### config.mk
export PLATFORM = asap7
export DESIGN_NAME = wb_p_reg_slice_flat
export DESIGN_NICKNAME = d
export VERILOG_FILES = /design/src/rtl/wb_pkg.sv /design/src/rtl/wishbone_p_if.sv /design/src/rtl/wb_skid_buf.sv /design/src/rtl/wb_p_reg_slice.sv /design/src/flat_wrapper.sv
export SDC_FILE = /design/constraint.sdc
export NUM_CORES = 1
export LEC_CHECK = 0
export ABC_CLOCK_PERIOD_IN_PS = 1030
export BUFFER_PORTS_ARGS = -buffer_cell BUFx3_ASAP7_75t_R
export CORE_MARGIN = 1
export CORE_UTILIZATION = 35
export CORNER = WC
export DETAILED_ROUTE_END_ITERATION = 6
export PLACE_DENSITY = 0.55
export SYNTH_ARGS = -nofsm -noshare
export SYNTH_HDL_FRONTEND = slang
export SYNTH_SLANG_ARGS = --single-unit
export TNS_END_PERCENT = 5
### constraint.sdc
# times in ps, capacitances in fF
create_clock -name clk_i -period 1030 [get_ports clk_i]
set_input_delay 51.5 -clock clk_i [delete_from_list [all_inputs] [get_ports clk_i]]
set_output_delay 51.5 -clock clk_i [all_outputs]
set_load 2 [all_outputs]
### src/rtl/wb_pkg.sv
// Shared Wishbone helpers: default widths, select-width math and the
// legal-granularity check used at elaboration by the register slice.
package wb_pkg;

  localparam int unsigned WB_DEF_DATA_WIDTH  = 32;
  localparam int unsigned WB_DEF_ADDR_WIDTH  = 32;
  localparam int unsigned WB_DEF_GRANULARITY = 8;

  // Only byte, half-word and word select granularity are supported.
  function automatic bit wb_gran_legal(input int unsigned gran);
    return (gran == 8) || (gran == 16) || (gran == 32);
  endfunction

  // Number of select lines for a data bus; guarded so an illegal
  // granularity of 0 still elaborates far enough to reach the $fatal.
  function automatic int unsigned wb_sel_width(input int unsigned dw,
                                               input int unsigned gran);
    if (gran == 0) return 1;
    return (dw + gran - 1) / gran;
  endfunction

  // Packed width of one request tuple {adr, dat, we, sel}.
  function automatic int unsigned wb_req_width(input int unsigned aw,
                                               input int unsigned dw,
                                               input int unsigned sw);
    return aw + dw + 1 + sw;
  endfunction

endpackage

### src/rtl/wishbone_p_if.sv
// Wishbone B4 pipelined bus. Signal names follow the master's view:
// dat_o carries write data toward the slave, dat_i carries read data back,
// so the slave modport drives the read data on dat_i.
interface wishbone_p_if #(
  parameter int unsigned DATA_WIDTH = 32,
  parameter int unsigned ADDR_WIDTH = 32,
  parameter int unsigned SEL_WIDTH  = 4
);
  logic                  cyc;
  logic                  stb;
  logic                  we;
  logic [ADDR_WIDTH-1:0] adr;
  logic [DATA_WIDTH-1:0] dat_o;
  logic [DATA_WIDTH-1:0] dat_i;
  logic [SEL_WIDTH-1:0]  sel;
  logic                  stall;
  logic                  ack;

  modport master (output cyc, stb, we, adr, dat_o, sel,
                  input  dat_i, stall, ack);
  modport slave  (input  cyc, stb, we, adr, dat_o, sel,
                  output dat_i, stall, ack);
endinterface

### src/rtl/wb_skid_buf.sv
// Two-entry skid buffer (output register + skid register) with generic
// valid/ready handshakes. o_ready is a registered signal: it is low exactly
// when the skid register holds data, so no ready path crosses the buffer.
module wb_skid_buf #(
  parameter int unsigned WIDTH = 8
) (
  input  logic             i_clk,
  input  logic             i_rst,
  input  logic             i_flush,
  input  logic             i_valid,
  input  logic [WIDTH-1:0] i_data,
  output logic             o_ready,
  output logic             o_valid,
  output logic [WIDTH-1:0] o_data,
  input  logic             i_ready
);

  logic             r_out_valid;
  logic             r_skid_valid;
  logic [WIDTH-1:0] r_out_data;
  logic [WIDTH-1:0] r_skid_data;

  logic w_push;
  logic w_pop;
  logic w_out_free;

  assign w_push     = i_valid & ~r_skid_valid;
  assign w_pop      = r_out_valid & i_ready;
  assign w_out_free = ~r_out_valid | w_pop;

  assign o_ready = ~r_skid_valid;
  assign o_valid = r_out_valid;
  assign o_data  = r_out_data;

  // Occupancy: the output slot refills from skid first, else from the input;
  // the skid only fills when the output slot is busy and not draining.
  always_ff @(posedge i_clk or posedge i_rst) begin
    if (i_rst) begin
      r_out_valid  <= 1'b0;
      r_skid_valid <= 1'b0;
    end else if (i_flush) begin
      r_out_valid  <= 1'b0;
      r_skid_valid <= 1'b0;
    end else if (w_out_free) begin
      r_out_valid  <= r_skid_valid | w_push;
      r_skid_valid <= 1'b0;
    end else if (w_push) begin
      r_skid_valid <= 1'b1;
    end
  end

  // Payload movement mirrors the occupancy rules; output data is held
  // unchanged whenever the output slot is occupied and not draining.
  always_ff @(posedge i_clk or posedge i_rst) begin
    if (i_rst) begin
      r_out_data  <= '0;
      r_skid_data <= '0;
    end else begin
      if (w_out_free) begin
        if (r_skid_valid)  r_out_data <= r_skid_data;
        else if (w_push)   r_out_data <= i_data;
      end else if (w_push) begin
        r_skid_data <= i_data;
      end
    end
  end

endmodule

### src/rtl/wb_p_reg_slice.sv
// Wishbone B4 pipelined register slice: requests pass through a 2-entry
// skid buffer, acks and read data are registered, and every output on
// either port comes from a flop (no port-to-port combinational path).
module wb_p_reg_slice
  import wb_pkg::*;
#(
  parameter int unsigned DATA_WIDTH      = WB_DEF_DATA_WIDTH,
  parameter int unsigned ADDR_WIDTH      = WB_DEF_ADDR_WIDTH,
  parameter int unsigned GRANULARITY     = WB_DEF_GRANULARITY,
  parameter int unsigned MAX_OUTSTANDING = 4
) (
  input  logic          clk_i,
  input  logic          rst_i,
  wishbone_p_if.slave   s,
  wishbone_p_if.master  m
);

  localparam int unsigned SEL_WIDTH = wb_sel_width(DATA_WIDTH, GRANULARITY);
  localparam int unsigned REQ_WIDTH = wb_req_width(ADDR_WIDTH, DATA_WIDTH, SEL_WIDTH);
  localparam logic [3:0]  MAX_OUT   = 4'(MAX_OUTSTANDING);

  if (!wb_gran_legal(GRANULARITY)) begin : g_bad_granularity
    $fatal(1, "wb_p_reg_slice: GRANULARITY must be 8, 16 or 32");
  end

  if ((MAX_OUTSTANDING < 1) || (MAX_OUTSTANDING > 15)) begin : g_bad_max_outstanding
    $fatal(1, "wb_p_reg_slice: MAX_OUTSTANDING must be in 1..15");
  end

  typedef struct packed {
    logic [ADDR_WIDTH-1:0] adr;
    logic [DATA_WIDTH-1:0] dat;
    logic                  we;
    logic [SEL_WIDTH-1:0]  sel;
  } req_t;

  req_t                  w_s_req;
  req_t                  w_m_req;
  logic                  w_flush;
  logic                  w_s_valid;
  logic                  w_s_ready;
  logic                  w_m_valid;
  logic                  w_m_ready;
  logic                  w_below_max;
  logic                  w_stb;
  logic                  w_issue;
  logic                  w_ack_ok;

  logic                  r_cyc;
  logic                  r_ack;
  logic [DATA_WIDTH-1:0] r_rdat;
  logic [3:0]            r_outst;

  assign w_s_req.adr = s.adr;
  assign w_s_req.dat = s.dat_o;
  assign w_s_req.we  = s.we;
  assign w_s_req.sel = s.sel;

  // Dropping s.cyc aborts the whole transfer; a strobe without cyc is ignored.
  assign w_flush     = ~s.cyc;
  assign w_s_valid   = s.cyc & s.stb;
  assign w_below_max = (r_outst < MAX_OUT);
  assign w_stb       = r_cyc & w_m_valid & w_below_max;
  assign w_m_ready   = r_cyc & w_below_max & ~m.stall;
  assign w_issue     = w_stb & ~m.stall;
  assign w_ack_ok    = m.ack & s.cyc & (r_outst != 4'd0);

  wb_skid_buf #(
    .WIDTH (REQ_WIDTH)
  ) u_req_buf (
    .i_clk   (clk_i),
    .i_rst   (rst_i),
    .i_flush (w_flush),
    .i_valid (w_s_valid),
    .i_data  (w_s_req),
    .o_ready (w_s_ready),
    .o_valid (w_m_valid),
    .o_data  (w_m_req),
    .i_ready (w_m_ready)
  );

  assign m.cyc   = r_cyc;
  assign m.stb   = w_stb;
  assign m.adr   = w_m_req.adr;
  assign m.dat_o = w_m_req.dat;
  assign m.we    = w_m_req.we;
  assign m.sel   = w_m_req.sel;

  assign s.stall = ~w_s_ready;
  assign s.ack   = r_ack;
  assign s.dat_i = r_rdat;

  // Downstream cycle follows upstream cycle one clock later.
  always_ff @(posedge clk_i or posedge rst_i) begin
    if (rst_i) r_cyc <= 1'b0;
    else       r_cyc <= s.cyc;
  end

  // Outstanding requests: issue and ack in the same cycle cancel out.
  always_ff @(posedge clk_i or posedge rst_i) begin
    if (rst_i)                       r_outst <= '0;
    else if (w_flush)                r_outst <= '0;
    else if (w_issue && !w_ack_ok)   r_outst <= r_outst + 4'd1;
    else if (!w_issue && w_ack_ok)   r_outst <= r_outst - 4'd1;
  end

  // Ack path: registered ack and read data; data holds between acks.
  always_ff @(posedge clk_i or posedge rst_i) begin
    if (rst_i) begin
      r_ack  <= 1'b0;
      r_rdat <= '0;
    end else begin
      r_ack <= w_ack_ok;
      if (w_ack_ok) r_rdat <= m.dat_i;
    end
  end

endmodule

### src/flat_wrapper.sv
// flat-port wrapper written by rule: the top's interface ports become plain ports
module wb_p_reg_slice_flat import wb_pkg::*;
#(
  parameter int unsigned DATA_WIDTH      = WB_DEF_DATA_WIDTH,
  parameter int unsigned ADDR_WIDTH      = WB_DEF_ADDR_WIDTH,
  parameter int unsigned GRANULARITY     = WB_DEF_GRANULARITY,
  parameter int unsigned MAX_OUTSTANDING = 4
)
  (clk_i, rst_i, s_cyc, s_stb, s_we, s_adr, s_dat_o, s_sel, s_dat_i, s_stall, s_ack, m_cyc, m_stb, m_we, m_adr, m_dat_o, m_sel, m_dat_i, m_stall, m_ack);
  wishbone_p_if #(.DATA_WIDTH(DATA_WIDTH), .ADDR_WIDTH(ADDR_WIDTH), .SEL_WIDTH(4)) s_i ();
  wishbone_p_if #(.DATA_WIDTH(DATA_WIDTH), .ADDR_WIDTH(ADDR_WIDTH), .SEL_WIDTH(4)) m_i ();
  input  logic clk_i;
  input  logic rst_i;
  input wire logic [$bits(s_i.cyc)-1:0] s_cyc;
  input wire logic [$bits(s_i.stb)-1:0] s_stb;
  input wire logic [$bits(s_i.we)-1:0] s_we;
  input wire logic [$bits(s_i.adr)-1:0] s_adr;
  input wire logic [$bits(s_i.dat_o)-1:0] s_dat_o;
  input wire logic [$bits(s_i.sel)-1:0] s_sel;
  output wire logic [$bits(s_i.dat_i)-1:0] s_dat_i;
  output wire logic [$bits(s_i.stall)-1:0] s_stall;
  output wire logic [$bits(s_i.ack)-1:0] s_ack;
  output wire logic [$bits(m_i.cyc)-1:0] m_cyc;
  output wire logic [$bits(m_i.stb)-1:0] m_stb;
  output wire logic [$bits(m_i.we)-1:0] m_we;
  output wire logic [$bits(m_i.adr)-1:0] m_adr;
  output wire logic [$bits(m_i.dat_o)-1:0] m_dat_o;
  output wire logic [$bits(m_i.sel)-1:0] m_sel;
  input wire logic [$bits(m_i.dat_i)-1:0] m_dat_i;
  input wire logic [$bits(m_i.stall)-1:0] m_stall;
  input wire logic [$bits(m_i.ack)-1:0] m_ack;
  assign s_i.cyc = s_cyc;
  assign s_i.stb = s_stb;
  assign s_i.we = s_we;
  assign s_i.adr = s_adr;
  assign s_i.dat_o = s_dat_o;
  assign s_i.sel = s_sel;
  assign s_dat_i = s_i.dat_i;
  assign s_stall = s_i.stall;
  assign s_ack = s_i.ack;
  assign m_cyc = m_i.cyc;
  assign m_stb = m_i.stb;
  assign m_we = m_i.we;
  assign m_adr = m_i.adr;
  assign m_dat_o = m_i.dat_o;
  assign m_sel = m_i.sel;
  assign m_i.dat_i = m_dat_i;
  assign m_i.stall = m_stall;
  assign m_i.ack = m_ack;
  wb_p_reg_slice #(.DATA_WIDTH(DATA_WIDTH), .ADDR_WIDTH(ADDR_WIDTH), .GRANULARITY(GRANULARITY), .MAX_OUTSTANDING(MAX_OUTSTANDING)) u_core (.clk_i(clk_i), .rst_i(rst_i), .s(s_i), .m(m_i));
endmodule
* Word-level counts from Yosys, hierarchy flattened
Cells that the tools add are included.
** Storage, ports and cells
- Register bits after elaboration :: 178
- Bits in latches :: 0
- Memory bits (writable) :: 0
- Bits in read-only memories :: 0
- Input port bits :: 107
- Word-level logic and storage cells :: 48
- Memories :: 0
** Operators by class
- Add/sub/neg operators :: 2
- Multiply operators :: 0
- Divide/modulo/power cells :: 0
- $lt $le $gt $ge :: 1
- Equal/unequal tests :: 3
- Shifts and indexed selects :: 0
- Muxes and demuxes :: 10
- Bitwise operators :: 16
- Reductions and logical operators :: 8
** Operators with widths (count)
- 69-bit two-way mux :: 2
- 4-bit two-way mux :: 3
- 1-bit bitwise AND :: 10
- 3-bit by 1-bit != test with 1-bit output, second input constant :: 2
- 1-bit two-way mux :: 5
- 4-bit by 1-bit adder with 4-bit output, second input constant :: 1
- 4-bit by 3-bit less-than comparator with 1-bit output, second input constant :: 1
- 1-bit NOT :: 4
- 2-bit AND reduction :: 2
- 4-bit nonzero test :: 1
- 4-bit by 1-bit subtractor with 4-bit output, second input constant :: 1
- 1-bit logical AND :: 2
- 1-bit logical NOT :: 2
- 2-bit by 1-bit != test with 1-bit output, second input constant :: 1
- 1-bit bitwise OR :: 2
- 2-bit nonzero test :: 1

* Logic depth before layout (Yosys ltp)
Gate-level depths: netlist (run 1).
- Depth after elaboration :: 8
- Gate-level depth with buffers :: 7
- Gate-level depth less buffers :: 4

* Cells and area by module
A second synthesis (run 1) with hierarchy kept.
** Second synthesis, totals
- Cells, all modules :: 797
- Area total of the unflattened synthesis :: 122.428 µm²
** Modules (own cells, without submodules)
- wb_skid_buf :: instances 1, cells an instance 611, area an instance 95.455 µm²
- wb_p_reg_slice :: instances 1, cells an instance 186, area an instance 26.973 µm²

* Worst setup path before layout (run 1)
Ideal clock, no wire load.
- Path kind :: register to register
- Start point :: register u_core.r_outst[2]
- End point :: register u_core.u_req_buf.r_out_data[17] (netlist: u_core.u_req_buf.o_data[17])
- Arrival time :: 345.2 ps
- Data required time :: 996.0 ps
- Slack :: 650.8 ps
- Stages on the path, launching flop included :: 8
- Path buffers :: 3
- Period minus slack after synthesis :: 379.2 ps
- Cells stage by stage :: DFFASRHQNx1 -> AND2x4 -> AO21x1 -> BUFx6f -> NAND2x2 -> BUFx6f -> BUFx12f -> AO21x2
** Between the ends
- Word-level cells in the longest chain between the ends :: 6
** RTL lines
- start, declared :: line wb_p_reg_slice.sv:52 : logic [3:0] r_outst;
- start signal, assigned :: line wb_p_reg_slice.sv:103 : else if (w_issue && !w_ack_ok) r_outst <= r_outst + 4'd1;
- start signal, assigned :: line wb_p_reg_slice.sv:104 : else if (!w_issue && w_ack_ok) r_outst <= r_outst - 4'd1;
- 4-bit by 3-bit less-than comparator with 1-bit output :: line wb_p_reg_slice.sv:62 : assign w_below_max = (r_outst < MAX_OUT);
- 1-bit bitwise AND (2 in series) :: line wb_p_reg_slice.sv:64 : assign w_m_ready = r_cyc & w_below_max & ~m.stall;
- 1-bit bitwise AND :: line wb_skid_buf.sv:28 : assign w_pop = r_out_valid & i_ready;
- 1-bit bitwise OR :: line wb_skid_buf.sv:29 : assign w_out_free = ~r_out_valid | w_pop;
- 2-bit AND reduction (no line)
- end signal, assigned :: line wb_skid_buf.sv:60 : if (r_skid_valid) r_out_data <= r_skid_data;
- end signal, assigned :: line wb_skid_buf.sv:61 : else if (w_push) r_out_data <= i_data;
- end, declared :: line wb_skid_buf.sv:20 : logic [WIDTH-1:0] r_out_data;
Every way passes these cells.
A chain may end at the register's enable or synchronous reset.

* Worst setup path after layout (run 1)
- Start point :: register u_core.u_req_buf.r_skid_valid
- End point :: register u_core.u_req_buf.r_out_data[33] (netlist: u_core.u_req_buf.o_data[33])
** Between the ends
- Word-level cells in the longest chain between the ends :: 4
- Elaborated cells on any way between the ends :: 5
- Those cells by class :: mux: 1; bitwise: 2; reduce/logical: 2
** RTL lines
- start, declared :: line wb_skid_buf.sv:19 : logic r_skid_valid;
- start signal, assigned :: line wb_skid_buf.sv:40 : r_skid_valid <= 1'b0;
- start signal, assigned :: line wb_skid_buf.sv:43 : r_skid_valid <= 1'b0;
- start signal, assigned :: line wb_skid_buf.sv:46 : r_skid_valid <= 1'b0;
- 1-bit NOT :: line wb_skid_buf.sv:27 : assign w_push = i_valid & ~r_skid_valid;
- 1-bit bitwise AND :: line wb_skid_buf.sv:27
- 2-bit nonzero test (no line)
- 2-bit AND reduction (no line)
Parallel ways exist; a longest one is shown, timed or not.

==> results of run 1 <==
kinds of logic after synthesis:
family / Yosys count / share of synthesized area [%]
AO/OA/AOI/OAI: 183 / 14.24
other: 1 / 0.03453
flip-flops: 178 / 53.28
AND/OR/NAND/NOR: 335 / 24.20
buffers and inverters: 178 / 8.254
layer usage:
layer  GRT usage [%]  vias up  routed length [um]
M3             15.55      492                1343
M6                 0        0                   0
M2             19.86     5433                1253
M1                 -     3731                   -
M4             3.173      128                 272
M7                 0        -                   0
M5             2.487        0                 112
registers in the layout (all words and copies together), names as in the netlist:
register,cells
u_core.s.dat_i,32
u_core.u_req_buf.r_skid_data,69
u_core.m.cyc,1
u_core.u_req_buf.o_data,69
u_core.u_req_buf.o_valid,1
u_core.s.ack,1
u_core.u_req_buf.r_skid_valid,1
u_core.r_outst,4
worst min path at each step:
stage / start / end / slack, ps / cells after the start
floorplan: s_cyc / u_core.m.cyc / 33 / 0
global placement: s_cyc / u_core.m.cyc / 77 / 1
detailed placement: s_cyc / u_core.m.cyc / 76 / 1
CTS: rst_i / u_core.u_req_buf.o_data[48] / 0.6 / 3
global route: s_dat_o[17] / u_core.u_req_buf.r_skid_data[22] / 0.05 / 4
finish: s_dat_o[0] / u_core.u_req_buf.r_skid_data[5] / 9 / 4
area by class of cell:
class | instances | area [um2] | share of cell area (%)
Clock buffer | 23 | 4.505 | 2.629
Sequential cell | 178 | 67.48 | 39.38
Clock inverter | 9 | 0.8165 | 0.4765
Tap cell | 140 | 4.082 | 2.383
Tie cell | 178 | 7.786 | 4.544
Multi-Input combinational cell | 518 | 48.70 | 28.42
Inverter | 114 | 5.103 | 2.978
Timing Repair Buffer | 406 | 32.88 | 19.19
synth_stat cells:
cell and count:
OA21x2 103, OAI21x1 2, INVx1 113, DFFASRHQNx1 178, BUFx2 36, OA211x2 1
NOR3x1 1, NAND2x2 1, OR2x2 72, BUFx12f 1, AO211x2 1, OR4x1 2
NOR2x1 4, AOI211x1 1, AO21x1 62, AND4x1 70, OR3x1 35, AO21x2 12
NAND2x1 141, AND2x4 1, BUFx4f 1, AO32x1 1, BUFx3 23, TIEHIx1 1
NAND3x1 1, INVx2 1, BUFx6f 3, OR5x1 1, AND2x2 2, AND3x1 4
power by group through the flow:
stage / sequential (uW) / combinational [uW] / clock, uW
floorplan: 233 / 119 / 0
global placement: 233 / 179 / 0
detailed placement: 233 / 179 / 0
CTS: 231 / 189 / 139
global route: 233 / 198 / 143
finish: 230 / 188 / 136
worst min-delay path, cell delays in order:
cell and delay (ps):
BUFx2 23, BUFx3 25, BUFx2 26, OA21x2 34
per-stage QoR:
stage                     hold WS [ps]  worst slack, ps  std cells  cell area, um2
after floorplan                  32.64            122.1       1052           134.4
after global placement           77.20            360.4       1350           152.6
after detailed placement         76.22            352.6       1350           152.6
after CTS                       0.5819            352.2       1559           170.8
after global routing           0.05421            327.3       1566           171.3
final                            8.655            364.8       1566           171.3
what timing repair did:
item                      4_1_cts  5_1_grt
hold endpoints to repair      185       11
hold buffers                  177        7
gates resized for setup         0        0
==> results.md, run 1 <==
* Final setup violating endpoints at 0
* Worst-Skew Late Latency at 127 ps
* Fin crit share at 64.58%
* Share of the yosys chip area belonging to registers at between 50 and 60%
* Post-Synthesis Cell Area at 126.7 um2
* Htree depth at 4
* Routability cong. at 0.5440
* Switching power at 166.7 uW
* Sink Count at between 150 and 200
* Rel. slew slack at 19.43%
* Largest fanout on the critical path at 96
* Die Area at 442.0 um2
* Worst EP arrival at 760 ps
* Most common cell after layout, fill and taps aside: BUFx3
* Cell area power density at 3232 mW/mm2
* Cells after synthesis at about 900
* TritonCTS clock tree: built
* First-pass GRT wire length at between 4000 and 5000 um
* Initial Util at 35.36%
* Clock share of power at 24.5%
* Area Growth Syn to Fin at 35.28%
* DR DRC count at 0
* WL final at 2981 um
* Via density per instance at between 6 and 7
* Critical-path top delay cell: NAND2x2
* Area leader, netlist: DFFASRHQNx1
* Setup TNS at 0 ps
* Die width at 21.02 um
* Outcome: complete, no violations
* Clk root buf: BUFx4
* Pin count of the biggest net entering global routing at 97
* Final Util at 47.83%
* Setup crit end: u_core.u_req_buf.o_data[33]
* Worst-Margin Slew at 257.8 ps
* Endpoints failing hold at 0
* Peak VDD IR at 1.049 mV
* Post-layout min period at 665.2 ps
* Max Clock Skew at 8.593 ps
* Syn_area_per_cell at around 0.14 um2
* Pleak at 1.653 uW
* RSZ-0062 raised after global routing: false
* Detailed placement HPWL at ~1900 um
* Share of cells above drive strength 1 at 44.46%
* Port bufs at around 210
* Drt first pass iters at 4
* RR Endpoint: u_core.u_req_buf.o_data[33]
* Fin. max-slew vios at 0
* Synth area leaders: DFFASRHQNx1 (53%), NAND2x1 (9.7%), OA21x2 (8.3%)
* Most frequent cells in the layout: BUFx3 (216), BUFx2 (187), DFFASRHQNx1 (178), TIEHIx1 (178), NAND2x1 (141)
* Cell breakdown of the critical path: INVx6, AO21x2, NAND2x2, BUFx3, AO21x1
* Worst Hold Class: input port to flip-flop
* CTS Buf Count at 17
* Io pins at 212
* First DRT Iteration DRCs at roughly 190
* Yosys warning total at 1
* Wire per inst at 1.904 um
* Ant. Diodes at 0
* Critical Path RT at 1125 ps
* CP Buf/Inv Count at 2
* Yosys top cell area share at 53.28%
* Post-synthesis register bit count at 178
* Crit end category: flip-flop
* CP Launch Point: u_core.u_req_buf.r_skid_valid
* Routed Antenna Nets at 0
* GRT Total Usage at under 10%
* Worst R2R Setup Slack at ~360 ps
* Core ar. at 358.2 um2
* Worst Setup Start Kind: flip-flop
* Combinational power share at 33.9%
* Clk pin slew, worst setup/hold paths at 26 ps
* Max-Cap Viols at 0
* Crit-path leading delay family: buffers and inverters
* Reg2reg start: u_core.u_req_buf.r_skid_valid
* Worst Setup Path Type: flip-flop to flip-flop
* Vias in the first global route at 9197
* Tot Pwr at 553.8 uW
* Die Y at approximately 21 um
* Achievable frequency at 1503 MHz
* Post-CTS Setup Repair Bufs at 0
* Internal at between 300 and 400 uW
* Nets at around 1500
* CP max stage delay at 129 ps
* Grt total ovfl at 0
* Instance count on the critical path at 5
* Cell row count at 70
* Yosys cell types at 30
* Sw frac at 30.10%
* Sequential power share at 41.6%
* Vias at approximately 9800
* Worst r2r path cells at 5
* Fill cells at 1972
* Max Root-Sink Buffers at 2
Power figures use the tool's default switching activity.
==> run 2, diff against run 1 <==
--- a/config.mk
+++ b/config.mk
@@ -5,7 +5,7 @@
 export SDC_FILE = /design/constraint.sdc
 export NUM_CORES = 1
 export LEC_CHECK = 0
-export ABC_CLOCK_PERIOD_IN_PS = 1030
+export ABC_CLOCK_PERIOD_IN_PS = 630
 export BUFFER_PORTS_ARGS = -buffer_cell BUFx3_ASAP7_75t_R
 export CORE_MARGIN = 1
 export CORE_UTILIZATION = 35
==> constraint.sdc (replaced) <==
# times in ps, capacitances in fF
create_clock -name clk_i -period 630 [get_ports clk_i]
set_input_delay 31.5 -clock clk_i [delete_from_list [all_inputs] [get_ports clk_i]]
set_output_delay 31.5 -clock clk_i [all_outputs]
set_load 2 [all_outputs]
==> run 2 against run 1 <==
Compared with the run above: critical endpoint is now u_core.u_req_buf.o_data[8]; sequential power increased by 63%; flip-flop and latch count did not move; the flow now finishes with violations (hold timing); global-route usage rose by 0.053 points; first-iteration DRC count decreased by 44%; final cell count rose by 6.2%; combinational power is 78% higher; highest routed layer unchanged; critical path depth unchanged; wire length grew 0.34%; cell area is 4.3% higher.
==> results.md, run 2 (same netlist as run 1, synthesis figures left out) <==
* Cell area power density at 5191 mW/mm2 (+61%)
* Multi-input gate area in the final layout at 48.70 um2 (unchanged)
* Setup TNS at 0 ps (unchanged)
* Post-CTS Setup Repair Bufs at 0 (unchanged)
* GRT Max-Usage Layer: M2
* Port bufs at 211 (unchanged)
* GR Util M4 at 3.262% (+0.089 points)
* Via density per instance at 6.137 (-1.8%)
* Fin. max-slew vios at 0 (unchanged)
* Pin count of the biggest net entering global routing at 95 (-2.1%)
* Worst-Skew Late Latency at 126 ps (about the same)
* CP max stage delay at 125 ps (-4 ps)
* Core ar. at 358.2 um2 (unchanged)
* Post-layout min period at 493.3 ps (-171.9 ps)
* Cell row count at 70 (unchanged)
* Fill cells at 2006 (+1.7%)
* CP Buf/Inv Count at 2 (unchanged)
* Worst EP arrival at 587 ps (-173 ps)
* Die Area at 442.0 um2 (unchanged)
* Wire per inst at 1.799 um (-5.5%)
* Crit end category: flip-flop
* Crit-path leading delay family: buffers and inverters
* GRT Total Usage at 8.361% (+0.053 points)
* Max Clock Skew at 7.288 ps (-1.305 ps)
* Worst-Margin Slew at 257.2 ps (-0.6639 ps)
* Drt first pass iters at 4 (unchanged)
* Largest fanout on the critical path at 39 (-59%)
* Peak VDD IR at 1.973 mV (+88%)
* Grt total ovfl at 0 (unchanged)
* Critical-path top delay cell: BUFx2
* Register area at 67.48 um2 (unchanged)
* Vias at 10210 (+4.3%)
* Nets at 1620 (+6.6%)
* Final setup violating endpoints at 0 (unchanged)
* TritonCTS clock tree: built
* Area Growth Syn to Fin at 41.05%
* Max-Cap Viols at 0 (unchanged)
* Vias in the first global route at 9560 (+3.9%)
* Pleak at 1.753 uW (+6.0%)
* Die width at 21.02 um (unchanged)
* Most frequent cells in the layout: BUFx2 (290), BUFx3 (212), DFFASRHQNx1 (178), TIEHIx1 (178), NAND2x1 (141)
* Routability cong. at 0.5350 (-1.7%)
* RSZ-0062 raised after global routing: false
* Ant. Diodes at 0 (unchanged)
* DR DRC count at 0 (unchanged)
* Most common cell after layout, fill and taps aside: BUFx2
* Max Root-Sink Buffers at 2 (unchanged)
* Cell breakdown of the critical path: INVx6, BUFx2, OR2x2, AND4x1, AO21x1
* Share of cells above drive strength 1 at 48.00% (+3.5 points)
* Final hold slack at -0.04008 ps (-8.695 ps)
* Critical Path RT at 724 ps (-401 ps)
* Worst Setup Path Type: flip-flop to flip-flop
* Worst Hold Class: input port to asynchronous set/reset pin
* Htree depth at 4 (unchanged)
* Initial Util at 35.36% (unchanged)
* First DRT Iteration DRCs at 104 (-44%)
* Outcome: finished, violations left
* M2 Track Usage GR at 19.09% (-0.76 points)
* Worst Setup Start Kind: flip-flop
* Routed Antenna Nets at 0 (unchanged)
* Rel. slew slack at 19.64% (+0.21 points)
* WL final at 2991 um (+0.34%)
* Io pins at 212 (unchanged)
* Detailed placement HPWL at 1793 um (-4.6%)
* Failing checks: hold timing
* Endpoints failing hold at 1 (+1)
* First-pass GRT wire length at 4742 um (+1.3%)
* M3 Usage GRT at 16.31% (+0.76 points)
* Die Y at 21.02 um (unchanged)
* Achievable frequency at 2027 MHz (+35%)
* CTS Buf Count at 17 (unchanged)
* Fin crit share at 78.30% (+14 points)
* Clk pin slew, worst setup/hold paths at 25 ps (about the same)
* Clk root buf: BUFx4
* Sink Count at 178 (unchanged)
==> run 2: cell types whose count changed in the layout (fill, tap and decap cells not counted) <==
| cell | before | now |
|---|---|---|
| BUFx2 | 187 | 290 |
| BUFx3 | 216 | 212 |
| BUFx6f | 0 | 4 |
| BUFx8 | 3 | 4 |
| INVx3 | 1 | 0 |
| INVx4 | 7 | 2 |
| INVx5 | 1 | 0 |
==> run 2: timing repair <==
item,4_1_cts,5_1_grt
resized for setup,0,0
hold buffers,278,4
endpoints found under the hold margin,258,3
setup endpoints to repair,0,0
==> run 2: final timing paths <==
kind	slack [ps]	startpoint	cells past startpoint	end
min reg2reg	102	u_core.u_req_buf.o_data[11]	2	u_core.u_req_buf.o_data[11]
max reg2reg	137	u_core.u_req_buf.r_skid_valid	5	u_core.u_req_buf.o_data[8]
min	-0.04	rst_i	4	u_core.u_req_buf.o_data[35]
max	137	u_core.u_req_buf.r_skid_valid	5	u_core.u_req_buf.o_data[8]
min in group clk_i	10	s_adr[30]	5	u_core.u_req_buf.o_data[67]
max in group asynchronous	417	rst_i	5	u_core.s.dat_i[17]
==> run 2: where the power goes <==
| group | leakage [uW] | internal, uW | switching [uW] | total (uW) |
|---|---|---|---|---|
| clock network | 0.101 | 124 | 92.4 | 217 |
| logic | 1.20 | 190 | 144 | 334 |
| registers | 0.450 | 341 | 34.4 | 376 |
==> run 2: stage by stage <==
stage	cell area [um2]	setup slack, ps	instances	utilization [%]	power [uW]
2_1_floorplan	134.4	184.4	1052	-	572.8
3_3_place_gp	153.0	140.5	1352	42.71	672.6
3_5_place_dp	153.0	134.5	1352	42.71	673.5
4_1_cts	178.4	132.1	1659	49.79	933.3
5_1_grt	178.6	117.5	1663	49.87	961.4
6_report	178.6	136.7	1663	49.87	927.3
==> run 2: final cells by class <==
| cell class | instances | area share (%) |
|---|---|---|
| clock inverters | 2 | 0.09794 |
| tie cells | 178 | 4.358 |
| repair buffers | 506 | 22.61 |
| clock buffers | 27 | 2.742 |
| flip-flops and latches | 178 | 37.77 |
| inverters | 114 | 2.873 |
| multi-input cells | 518 | 27.26 |
| well taps | 140 | 2.285 |
==> run 2: metal layers <==
metal	part of all wire, %	wire, um
M7	0	0
M4	9.2	274
M5	3.7	112
M2	40	1190
M6	0	0
M3	47	1413
==> run 2: worst register-to-register path, stage by stage (launching register included) <==
cell         delay (ps)
DFFASRHQNx1         122
INVx6                65
BUFx2               126
OR2x2                79
AND4x1               45
AO21x1               25
